### src/rtl/wb_block_master.sv
// wb_block_master: Wishbone classic block initiator.
// Moves cmd_len 32-bit words between a local stream and a Wishbone slave,
// one single-beat cycle per word, address stepping by 4 (wraps mod 2^ADDR_W).
//
// Ports:
//   wb_clk_i, wb_rst_i        clock, synchronous active-high reset
//   cmd_valid/cmd_ready       command handshake (ready only in IDLE)
//   cmd_write/addr/len        direction (1=write), start byte address, words
//   wr_valid/wr_ready/wr_data write-data stream into the master
//   rd_valid/rd_ready/rd_data read-data stream out of the master
//   wbm_*                     Wishbone classic master signals
//   busy_o, done_o, err_o     status; done/err are one-cycle pulses
//
// Build option: define WB_MASTER_ERR_EN to abort a command on wbm_err_i.
// Without it wbm_err_i is ignored and only the ack timeout aborts.
module wb_block_master #(
    parameter int ADDR_W  = 32,
    parameter int LEN_W   = 8,
    parameter int TIMEOUT = 255
) (
    input  logic              wb_clk_i,
    input  logic              wb_rst_i,
    input  logic              cmd_valid,
    output logic              cmd_ready,
    input  logic              cmd_write,
    input  logic [ADDR_W-1:0] cmd_addr,
    input  logic [LEN_W-1:0]  cmd_len,
    input  logic              wr_valid,
    input  logic [31:0]       wr_data,
    output logic              wr_ready,
    output logic              rd_valid,
    output logic [31:0]       rd_data,
    input  logic              rd_ready,
    output logic              wbm_cyc_o,
    output logic              wbm_stb_o,
    output logic              wbm_we_o,
    output logic [3:0]        wbm_sel_o,
    output logic [ADDR_W-1:0] wbm_adr_o,
    output logic [31:0]       wbm_dat_o,
    input  logic [31:0]       wbm_dat_i,
    input  logic              wbm_ack_i,
    input  logic              wbm_err_i,
    output logic              busy_o,
    output logic              done_o,
    output logic              err_o
);

    localparam int TMO_W = (TIMEOUT > 1) ? $clog2(TIMEOUT + 1) : 1;

    typedef enum logic [2:0] {
        S_IDLE,
        S_FETCH,
        S_REQ,
        S_DRAIN,
        S_DONE,
        S_ABORT
    } state_e;

    state_e            state_q, state_d;
    logic [ADDR_W-1:0] addr_q, addr_d;
    logic [LEN_W-1:0]  left_q, left_d;
    logic              we_q, we_d;
    logic [31:0]       wdat_q, wdat_d;
    logic [31:0]       rdat_q, rdat_d;
    logic [TMO_W-1:0]  tmo_q, tmo_d;

    logic bus_err;
    logic tmo_hit;

    // Bus address always word aligned; the low byte-offset bits are dropped.
    logic [1:0] unused_addr;
    assign unused_addr = cmd_addr[1:0];

`ifdef WB_MASTER_ERR_EN
    assign bus_err = wbm_err_i;
`else
    logic unused_err;
    assign unused_err = wbm_err_i;
    assign bus_err    = 1'b0;
`endif

    // tmo_q counts REQ cycles already spent without ack, so the beat is
    // given exactly TIMEOUT cycles of stb before it is abandoned.
    if (TIMEOUT == 0) begin : g_no_tmo
        assign tmo_hit = 1'b0;
    end else begin : g_tmo
        assign tmo_hit = (tmo_q == TMO_W'(TIMEOUT - 1));
    end

    always_comb begin
        state_d = state_q;
        addr_d  = addr_q;
        left_d  = left_q;
        we_d    = we_q;
        wdat_d  = wdat_q;
        rdat_d  = rdat_q;
        tmo_d   = '0;
        unique case (state_q)
            S_IDLE: begin
                if (cmd_valid) begin
                    addr_d = {cmd_addr[ADDR_W-1:2], 2'b00};
                    left_d = cmd_len;
                    we_d   = cmd_write;
                    if (cmd_len == '0) begin
                        state_d = S_DONE;
                    end else if (cmd_write) begin
                        state_d = S_FETCH;
                    end else begin
                        state_d = S_REQ;
                    end
                end
            end
            S_FETCH: begin
                if (wr_valid) begin
                    wdat_d  = wr_data;
                    state_d = S_REQ;
                end
            end
            S_REQ: begin
                // err outranks ack; ack outranks an expiring timer.
                if (bus_err) begin
                    state_d = S_ABORT;
                end else if (wbm_ack_i) begin
                    addr_d = addr_q + ADDR_W'(4);
                    left_d = left_q - LEN_W'(1);
                    if (!we_q) begin
                        rdat_d  = wbm_dat_i;
                        state_d = S_DRAIN;
                    end else if (left_q != LEN_W'(1)) begin
                        state_d = S_FETCH;
                    end else begin
                        state_d = S_DONE;
                    end
                end else if (tmo_hit) begin
                    state_d = S_ABORT;
                end else begin
                    tmo_d = tmo_q + TMO_W'(1);
                end
            end
            S_DRAIN: begin
                if (rd_ready) begin
                    state_d = (left_q != '0) ? S_REQ : S_DONE;
                end
            end
            S_DONE:  state_d = S_IDLE;
            S_ABORT: state_d = S_IDLE;
            default: state_d = S_IDLE;
        endcase
    end

    always_ff @(posedge wb_clk_i) begin
        if (wb_rst_i) begin
            state_q <= S_IDLE;
            addr_q  <= '0;
            left_q  <= '0;
            we_q    <= 1'b0;
            wdat_q  <= '0;
            rdat_q  <= '0;
            tmo_q   <= '0;
        end else begin
            state_q <= state_d;
            addr_q  <= addr_d;
            left_q  <= left_d;
            we_q    <= we_d;
            wdat_q  <= wdat_d;
            rdat_q  <= rdat_d;
            tmo_q   <= tmo_d;
        end
    end

    assign cmd_ready = (state_q == S_IDLE);
    assign busy_o    = (state_q != S_IDLE);
    assign wr_ready  = (state_q == S_FETCH);
    assign rd_valid  = (state_q == S_DRAIN);
    assign done_o    = (state_q == S_DONE);
    assign err_o     = (state_q == S_ABORT);
    assign wbm_stb_o = (state_q == S_REQ);
    assign wbm_cyc_o = (state_q == S_FETCH) ||
                       (state_q == S_REQ)   ||
                       (state_q == S_DRAIN);
    assign wbm_we_o  = we_q & wbm_cyc_o;
    assign wbm_sel_o = 4'hF;
    assign wbm_adr_o = addr_q;
    assign wbm_dat_o = wdat_q;
    assign rd_data   = rdat_q;

endmodule

### config.mk
export PLATFORM = asap7
export DESIGN_NAME = wb_block_master
export DESIGN_NICKNAME = d
export VERILOG_FILES = /design/src/rtl/wb_block_master.sv
export SDC_FILE = /design/constraint.sdc
export NUM_CORES = 1
export LEC_CHECK = 0
export BUFFER_PORTS_ARGS = -buffer_cell BUFx4_ASAP7_75t_R
export CORE_MARGIN = 1.2
export CORE_UTILIZATION = 49
export CORNER = BC
export CTS_CLUSTER_SIZE = 8
export DETAILED_ROUTE_END_ITERATION = 8
export PLACE_DENSITY = 0.78
export SLEW_MARGIN = 5
export SYNTH_ARGS = -nofsm -noshare
export SYNTH_HDL_FRONTEND = slang
export SYNTH_SLANG_ARGS = --single-unit
### constraint.sdc
# times in ps, capacitances in fF
create_clock -name wb_clk_i -period 425 [get_ports wb_clk_i]
set_input_delay 42.5 -clock wb_clk_i [delete_from_list [all_inputs] [get_ports wb_clk_i]]
set_output_delay 42.5 -clock wb_clk_i [all_outputs]
set_load 1 [all_outputs]
After elaboration in Yosys (flattened, before gate mapping):

Index checks and enable logic that the tools add are counted.

* register bits: 116
* input port bits: 112
* word-level logic and storage cells: 55

* add/sub/neg operators: 3
* eq/ne operators: 12
* multiplexer cells: 17
* bitwise gates (word level): 3
* reduce and logical (&&, ||, !) cells: 13

Operators by type and width (count)
* 2-to-1 mux 32 bit: 2
* one-hot mux 32 bit (2 select lines): 1
* adder 32 x 3 -> 32 bit, second input constant: 1
* 2-to-1 mux 3 bit: 9
* 2-to-1 mux 8 bit: 2
* one-hot mux 8 bit (2 select lines): 1
* one-hot mux 3 bit (4 select lines): 1
* adder 8 x 1 -> 8 bit, second input constant: 1
* == test 8 bit, second input constant: 1
* logical NOT 8 bit: 1
* inequality test 8 x 1 -> 1 bit, second input constant: 1
* nonzero test 8 bit: 1
* subtractor 8 x 1 -> 8 bit, second input constant: 1
* == test 3 x 2 -> 1 bit, second input constant: 2
* == test 3 bit, second input constant: 2
* AND reduction 3 bit: 2
* inequality test 2 x 1 -> 1 bit, second input constant: 2
* inequality test 2 bit, second input constant: 2
* AND reduction 2 bit: 2
* AND reduction 4 bit: 1
* OR reduction 4 bit: 1
* == test 3 x 1 -> 1 bit, second input constant: 1
* logical NOT 3 bit: 1
* inequality test 3 x 1 -> 1 bit, second input constant: 1
* 6 further kinds: 8

Longest topological paths before layout:

Gate-level depths: netlist of run 1.

* depth in word-level cells: 5
* gate-level depth with buffers: 8

Worst setup path after synthesis of run 1:

No wires, ideal clock.

* kind: register to register
* start: reg addr_q[2], in the netlist wbm_adr_o[2]
* end: reg addr_q[18], in the netlist wbm_adr_o[18]
* library setup time: 15.3 ps
* arrival: 203.2 ps
* slack: 206.5 ps
* stages on the path, launching flop included: 8
* period minus slack after synthesis: 218.5 ps
* cell sequence: DFFHQNx1 > OR4x1 > BUFx6f > OR4x1 > BUFx6f > OR5x1 > OAI21x1 > AO32x2

* longest elaborated chain between the ends: 3

RTL lines
* start: declaration: RTL line 60 `logic [ADDR_W-1:0] addr_q, addr_d;`
* start signal: assignment: RTL line 162 `addr_q <= addr_d;`
* adder 32 x 3 -> 32 bit: RTL line 124 `addr_d = addr_q + ADDR_W'(4);`
* 2-to-1 mux 32 bit: RTL line 123 `end else if (wbm_ack_i) begin`
* one-hot mux 32 bit (2 select lines): RTL line 98 `unique case (state_q)`

Every way passes these cells. The select of a mux whose other input is x is not followed.
A chain may end at the register's enable or synchronous reset.

Final worst setup path of run 1:

* start: reg state_q[1]
* end: out wbm_stb_o

* longest elaborated chain between the ends: 1

RTL lines
* start: declaration: RTL line 59 `state_e state_q, state_d;`
* start signal: assignment: RTL line 161 `state_q <= state_d;`
* == test 3 x 2 -> 1 bit: RTL line 177 `assign wbm_stb_o = (state_q == S_REQ);`
* end: declaration: RTL line 35 `output logic wbm_stb_o,`

Every way passes these cells.

==> results of run 1 <==
[per-stage QoR]
step | total power [mW] | instance area (sq um) | std cells
after floorplan | 1.33 | 87.7 | 732
after global placement | 1.57 | 108 | 982
after detailed placement | 1.59 | 108 | 982
after CTS | 2.09 | 113 | 1014
after global routing | 2.15 | 113 | 1014
final | 2.08 | 113 | 1014
[path summary, 6_finish.rpt]
path	start	end	slack (ps)
worst max-delay path	state_q[1]$_SDFFE_PP0P_	wbm_stb_o	88
worst max register to register	state_q[1]$_SDFFE_PP0P_	wbm_adr_o[19]$_SDFFE_PP0P_	153
worst min register to register	tmo_q[5]$_SDFF_PP0_	tmo_q[5]$_SDFF_PP0_	47
worst min-delay path	cmd_addr[29]	wbm_adr_o[29]$_SDFFE_PP0P_	5
[power by group through the flow]
| stage | Combinational [mW] | Clock [mW] | Sequential, mW |
|---|---|---|---|
| global placement | 0.845 | 0 | 0.728 |
| finish | 0.858 | 0.507 | 0.719 |
| CTS | 0.860 | 0.509 | 0.718 |
| floorplan | 0.633 | 0 | 0.701 |
| detailed placement | 0.856 | 0 | 0.730 |
| global route | 0.897 | 0.526 | 0.726 |
[sequential cells by signal (all words and copies together) (netlist names)]
signal     cells
rd_data       32
wbm_dat_o     32
wbm_adr_o     30
left_q         8
tmo_q          8
state_q        3
we_q           1
[worst max-delay path: stages, from the launching register on]
cell and delay [ps]:
DFFHQNx1 62, INVx1 35, NAND2x2 21, INVx2 30
BUFx3 38, BUFx4 32
[cell type report]
type | instances | area [sq um]
Sequential cell | 114 | 33.2
Tap cell | 96 | 2.80
Multi-Input combinational cell | 432 | 44.0
Clock inverter | 5 | 0.394
Timing Repair Buffer | 217 | 22.1
Inverter | 117 | 5.13
Clock buffer | 27 | 5.04
Fill cell | 889 | 59.2
Tie cell | 6 | 0.262
[layer usage]
metal | vias to the layer above | wire [um] | global-route usage (%)
M1 | 2859 | - | -
M2 | 3708 | 749 | 22.3
M3 | 533 | 1020 | 20.8
M4 | 161 | 256 | 4.30
M5 | 0 | 164 | 4.49
M6 | 0 | 0 | 0
M7 | - | 0 | 0
[layout by cell type, fill, tap and decap left out, types with 2 or more instances in the layout]
master	count
OA211x2	74
DFFHQNx1	114
OAI21x1	17
OR2x2	8
OR3x1	25
AO32x1	4
XOR2x2	2
AOI221x1	5
AOI21x1	20
OR5x1	7
AO221x1	4
TIELOx1	2
NOR2x1	12
TIEHIx1	4
INVx3	4
INVx1	116
AO22x1	2
AO21x1	74
OR4x1	26
OA21x2	33
BUFx3	5
AND4x1	11
BUFx4	212
BUFx10	16
NAND2x1	65
AND2x2	7
BUFx12	2
AND3x1	27
BUFx4f	6
[kinds of logic (layout without fill, tap and decap cells)]
group	after synthesis	count (layout)	synth area share (%)
and+or+nand+nor	192	192	20.2
xor gates and xnor gates	2	2	0.367
other	2	6	0.100
buffers and inverters	180	366	11.6
AOI/OAI and AO/OA	238	238	29.7
DFF	114	114	38.0
==> flow_metrics.tcl, run 1 <==
set metrics [dict create \
    core_area_sq_um 172 \
    grt_start_max_net_pins 83 \
    antenna_left 0 \
    hold_path_depth 3 \
    die_width_um 15.8 \
    final_nets 1017 \
    cap_violations 0 \
    fin_ws_ps 88.2 \
    n_antenna_cell 0 \
    synth_area_sq_um 87.5 \
    rows 48 \
    cts_tree "built" \
    port_buffers 211 \
    grt-ovfl-total 0 \
    io_pins 221 \
    required_ps 383 \
    htree_levels 4 \
    switching_share_pct 32.8 \
    hpwl_um 1610 \
    first_global_vias 6912 \
    layout-drive-gt1-share_pct 41.2 \
    first_pass_iters 4 \
    skew_ps 4.24 \
    min_period_over_period_pct 79.3 \
    reg2reg_depth 7 \
    outcome "completed" \
    final.min_clock_period_ps 337 \
    synth.most_common_cell "INVx1" \
    dieArea_sq_um 248 \
    cts_setup_buffers 0 \
    startpoint_type "register" \
    ir_drop_uv 4610 \
    clk_latency_ps 61 \
    sequentialPowerShare_pct 34.5 \
    p_clk_share_pct 24.3 \
    synth.avg_cell_area_sq_um 0.120 \
    synth_top_area_share_pct 38.0 \
    path_max_fanout 24 \
    ys_async_sr_fraction_pct 0 \
    p_leak_nw 72.5 \
    start_util_pct 50.8 \
    yosys_warnings 1 \
    p_per_area_nw_per_um2 18400 \
    synth_common_cells "116 x INVx1, 114 x DFFHQNx1, 74 x AO21x1, 74 x OA211x2, 65 x NAND2x1" \
    grt_use_total_pct 10.6 \
    synth_top_area_cell "DFFHQNx1" \
    setup_viol 0 \
    yosysSeqAreaShare_pct 38.0 \
    hold_slack_ps 4.68 \
    vias_per_cell 7.16 \
    rsz0062_at_grt "no" \
    clk_pin_slew_worst_paths_ps 12 \
    synth-main-ff-cell "DFFHQNx1" \
    ys_top_cells_by_area "DFFHQNx1 38%, OA211x2 9.9%, AO21x1 7.4%, NAND2x1 6.5%, INVx1 5.8%" \
    tightest_slew_ps 156 \
    route.vias.total 7261 \
    drt_iter0_markers 183 \
    ys_ff_latch 114 \
    wire_per_inst_um 2.15 \
    grt_pass1_wl_um 3390 \
    drc 0 \
    die_h_um 15.8 \
    postLayoutCoreUtil_pct 65.6 \
    post-place-ws_ps 157 \
    fmax_mhz 2970 \
    syn2layout_area_growth_pct 29.1 \
    comb_power_share_pct 41.2 \
    holdCritPathClass "in2reg" \
    cts_resized 0 \
    p_switching_uw 683 \
    cts_num_sinks 114 \
    numCtsBuffers 17 \
    root_buffer "BUFx4" \
    synthCells 728 \
    worstSetupEndpointType "output port" \
    yosys.cell_types.count 36 \
    hold_viol_final 0 \
    relSlewSlack_pct 51.2 \
    p_int_mw 1.40 \
    clk_path_buf_depth 2 \
    critPathArrivalTime_ps 294 \
    drv_slew 0 \
    path_class "reg2out" \
    finalSetupTns_ps 0 \
    wl_um 2190 \
    cts_hold_buf 0 \
    finalWeightedCongestion 0.582 \
]
Power figures use the tool's default switching activity.
==> inputs of run 2 (changes only) <==
- ABC_AREA: not set -> 1
- CORE_UTILIZATION: 49 -> 48
- PLACE_DENSITY: 0.78 -> 0.79
- clock period: 425 -> 300 ps (I/O delays scaled with it)
==> flow_metrics.tcl, run 2 <==
set metrics [dict create \
    synth-main-ff-cell "DFFHQNx1" \
    syn2layout_area_growth_pct 36.2 \
    synth_area_sq_um 94.0 \
    setup_viol 0 \
    fmax_mhz 3750 \
    cts_num_sinks 114 \
    wire_per_inst_um 1.92 \
    die_width_um 16.4 \
    final_common_cell "BUFx4" \
    drv_slew 0 \
    final_nets 1190 \
    wl_m3_um 1020 \
    die_h_um 16.4 \
    synth.most_common_cell "NAND2x1" \
    finalPower_mw 3.39 \
    port_buffers 211 \
    cts_setup_buffers 0 \
    clk_path_buf_depth 2 \
    path_max_fanout 55 \
    cts_hold_buf 76 \
    root_buffer "BUFx4" \
    synth.avg_cell_area_sq_um 0.117 \
    drt_iter0_markers 158 \
    vias_per_cell 6.40 \
    critPathMaxStageDelay_ps 52 \
    htree_levels 4 \
    ys_async_sr_fraction_pct 0 \
    drt-m2-wl_um 840 \
    layout-drive-gt1-share_pct 44.3 \
    dieArea_sq_um 269 \
    finalWeightedCongestion 0.547 \
    ys_top_cells_by_area "DFFHQNx1 35%, NAND2x1 13%, OA211x2 8.2%, NOR2x1 6.1%, INVx1 6.1%" \
    relSlewSlack_pct 62.6 \
    required_ps 270 \
    finalSetupTns_ps 0 \
    hpwl_um 1650 \
    cts_tree "built" \
    final_area_sq_um 128 \
    synth_common_cells "139 x NAND2x1, 130 x INVx1, 114 x DFFHQNx1" \
    holdCritPathClass "in2reg" \
    numCtsBuffers 17 \
    place_area_sq_um 116 \
    grt-ovfl-total 0 \
    clk_latency_ps 62 \
    cap_violations 0 \
    hold_viol_final 0 \
    outcome "completed" \
    final.min_clock_period_ps 267 \
    p_per_area_nw_per_um2 26500 \
    worstSetupEndpointType "output port" \
    clk_pin_slew_worst_paths_ps 11 \
    rsz0062_at_grt "no" \
    first_pass_iters 3 \
    synthCells 801 \
    wl_um 2290 \
    postLayoutCoreUtil_pct 66.7 \
    hold_slack_ps 2.13 \
    slowest_stage "DFFHQNx1" \
    path_class "reg2out" \
    ys_ff_latch 114 \
    critPathArrivalTime_ps 237 \
    min_period_over_period_pct 88.9 \
    synth_top_area_cell "DFFHQNx1" \
    hold_path_depth 3 \
    tightest_slew_ps 120 \
    crit_chain "INVx3, AND3x2, BUFx6f, BUFx4" \
    yosys.cell_types.count 33 \
    core_area_sq_um 192 \
    p_leak_nw 81.5 \
    rows 51 \
    layout_common_cells "212 x BUFx4, 138 x NAND2x1, 130 x INVx1" \
    ir_drop_uv 8850 \
    grt_use_total_pct 10.4 \
    startpoint_type "register" \
    dr_wl_m4_um 320 \
    yosysSeqAreaShare_pct 35.4 \
    start_util_pct 49.0 \
    n_antenna_cell 0 \
    antenna_left 0 \
    cts_resized 0 \
    synth_top_area_share_pct 35.4 \
    io_pins 221 \
    drc 0 \
    reg2reg_depth 8 \
    grt_pass1_wl_um 3590 \
    skew_ps 3.85 \
    route.vias.total 7637 \
    yosys_warnings 1 \
    first_global_vias 7282 \
    grt_start_max_net_pins 66 \
]
run 2: cell count changes in the layout (fill, tap and decap cells not counted), moves of 23 or more:
cell | previous run | this run
NOR2x1 | 12 | 66
AOI21x1 | 20 | 46
OR4x1 | 26 | 3
AO21x1 | 74 | 38
OR3x1 | 25 | 0
BUFx2 | 1 | 82
AND2x2 | 7 | 32
NAND2x1 | 65 | 138
run 2: worst paths after layout:
| check | slack [ps] | to | startpoint |
|---|---|---|---|
| setup / recovery | 33 | wbm_stb_o | state_q[1]$_SDFFE_PP0P_ |
| hold / removal | 2 | state_q[2]$_SDFFE_PP0P_ | wbm_ack_i |
| setup reg to reg | 52 | wbm_adr_o[10]$_SDFFE_PP0P_ | state_q[1]$_SDFFE_PP0P_ |
| hold reg to reg | 47 | wbm_adr_o[11]$_SDFFE_PP0P_ | wbm_adr_o[11]$_SDFFE_PP0P_ |
run 2: cell type report:
class	count	area, sq um
flip-flops and latches	114	33.2
fillers	981	63.9
inverters	135	6.01
clock inverters	6	0.569
tie cells	6	0.262
clock buffers	26	5.72
repair buffers	301	28.5
well taps	102	2.97
multi-input cells	503	50.7
run 2: kinds of logic after synthesis:
logic type	synth area share (%)
simple gates	27.3
xor+xnor	0.853
buf+inv	10.6
other cells	0.0931
flops	35.4
compound gates	25.8
run 2: power breakdown:
group	switching [mW]	internal, mW
logic	0.733	0.766
registers	0.180	0.886
clock network	0.273	0.554
run 2: through the flow:
step                      cells  setup WS, ps
final                      1193          33.3
after global placement     1080          64.6
after CTS                  1188          31.5
after detailed placement   1080          64.0
after global routing       1193          24.4
after floorplan             805           108
run 2: critical path, delay by kind of cell (launching register included):
family,cells,cell delay [ps]
and+or+nand+nor,1,27
buffers and inverters,3,79
DFF,1,52
run 2: metal layers:
metal	vias up	GRT usage (%)	share of wire [%]
M1	3115	-	-
M2	3931	23.5	37
M3	481	19.9	45
M4	110	4.13	14
M5	0	3.08	4.6
M6	0	0	0
M7	-	0	0
==> inputs of run 3 (changes only) <==
- CTS_BUF_LIST: not set -> BUFx16f_ASAP7_75t_R
==> flow_metrics.tcl, run 3 (same netlist as run 2, synthesis figures left out) <==
set metrics [dict create \
    outcome "completed" \
    path_max_fanout 55 \
    route.vias.total 7192 \
    tightest_slew_ps 140 \
    relSlewSlack_pct 56.1 \
    path_class "reg2out" \
    clk_path_buf_depth 2 \
    clk_latency_ps 49 \
    rsz0062_at_grt "no" \
    cap_violations 0 \
    core_area_sq_um 192 \
    rr_endpoint "wbm_adr_o[10]$_SDFFE_PP0P_" \
    rows 51 \
    required_ps 270 \
    n_antenna_cell 0 \
    grt_pass1_wl_um 3370 \
    crit_chain "INVx3, AND3x2, BUFx6f, BUFx4" \
    reg2reg_depth 8 \
    start_util_pct 49.0 \
    post-place-ws_ps 64.0 \
    place_area_sq_um 116 \
    grt_use_m2_pct 23.1 \
    numCtsBuffers 17 \
    finalSetupTns_ps 0 \
    htree_levels 4 \
    final_area_sq_um 123 \
    hpwl_um 1650 \
    vias_per_cell 6.47 \
    fmax_mhz 3870 \
    critPathMaxStageDelay_ps 51 \
    first_pass_iters 3 \
    drv_slew 0 \
    holdPathEnd "left_q[7]$_SDFFE_PP0P_" \
    first_global_vias 6735 \
    m4_usage_pct 3.71 \
    r2r_slack_ps 49 \
    grt_start_max_net_pins 66 \
    dieArea_sq_um 269 \
    wl_um 2170 \
    critPathArrivalTime_ps 228 \
    drt_iter0_markers 169 \
    die_width_um 16.4 \
    cts_tree "built" \
    startpoint_type "register" \
    worstSetupEndpointType "output port" \
    finalWeightedCongestion 0.547 \
    worstHoldStart "cmd_len[7]" \
    hold_path_depth 3 \
    p_per_area_nw_per_um2 28100 \
    grt-ovfl-total 0 \
    final.min_clock_period_ps 258 \
    clk_pin_slew_worst_paths_ps 9 \
    wire_per_inst_um 1.95 \
    grt_use_total_pct 9.79 \
    setup_viol 0 \
    fin_ws_ps 41.9 \
    drc 0 \
    min_period_over_period_pct 86.0 \
    top_usage_layer "M2" \
    port_buffers 211 \
    layout_common_cells "211 x BUFx4, 138 x NAND2x1, 131 x INVx1" \
    die_h_um 16.4 \
    antenna_left 0 \
    cts_resized 0 \
    root_buffer "BUFx16f" \
    final_nets 1109 \
    skew_ps 7.79 \
    io_pins 221 \
    grt_use_m3_pct 17.7 \
    layout-drive-gt1-share_pct 39.7 \
    timing.rr.start "state_q[1]$_SDFFE_PP0P_" \
    cts_hold_buf 0 \
    slowest_stage "DFFHQNx1" \
    cts_setup_buffers 0 \
    cts_num_sinks 114 \
    ir_drop_uv 9370 \
    syn2layout_area_growth_pct 30.7 \
    final_common_cell "BUFx4" \
    hold_viol_final 0 \
    p_leak_nw 78.8 \
    holdCritPathClass "in2reg" \
]
run 3: changes by cell type in the layout (fill, tap and decap cells not counted):
cell	previous run	this run
BUFx10	16	0
BUFx24	2	0
INVx1	130	131
BUFx2	82	0
BUFx12	6	0
INVx2	3	9
BUFx4	212	211
BUFx16f	0	19
run 3: metal layers:
layer	up-vias	routed length [um]
M4	106	316
M5	0	112
M6	0	0
M2	3682	817
M1	2953	-
M3	451	922
M7	-	0
run 3: area by class of cell:
type                            count  area (sq um)
Fill cell                        1043          69.0
Multi-Input combinational cell    503          50.7
Inverter                          135          6.01
Clock inverter                     13         0.962
Tap cell                          102          2.97
Timing Repair Buffer              220          22.6
Clock buffer                       19          6.09
Tie cell                            6         0.262
Sequential cell                   114          33.2
run 3: worst max-delay path by stage:
stage | start | slack, ps | cells after the start | end
after floorplan | state_q[0]$_SDFFE_PP0P_ | 108 | 9 | wbm_adr_o[8]$_SDFFE_PP0P_
after global placement | state_q[1]$_SDFFE_PP0P_ | 65 | 8 | wbm_adr_o[10]$_SDFFE_PP0P_
after detailed placement | state_q[1]$_SDFFE_PP0P_ | 64 | 7 | wbm_adr_o[3]$_SDFFE_PP0P_
after CTS | state_q[1]$_SDFFE_PP0P_ | 47 | 4 | wbm_stb_o
after global routing | state_q[1]$_SDFFE_PP0P_ | 39 | 4 | wbm_stb_o
final | state_q[1]$_SDFFE_PP0P_ | 42 | 4 | wbm_stb_o
run 3: worst max-delay path: cells and delay by family, from the launching register on:
kind / cells / cell delay (ps)
simple gates: 1 / 27
flops: 1 / 51
buf+inv: 3 / 81
run 3: stage by stage:
step                power, mW  util, %  instances  hold slack [ps]
floorplan                2.16        -        805             35.7
global placement         2.55     60.4       1080             46.3
detailed placement       2.55     60.4       1080             46.7
CTS                      3.46     64.0       1112             4.53
global route             3.56     64.0       1112            0.538
finish                   3.45     64.0       1112             3.09
run 3: power by group:
part	internal [mW]	switching (mW)
combinational	0.751	0.723
sequential	0.890	0.179
clock	0.597	0.310
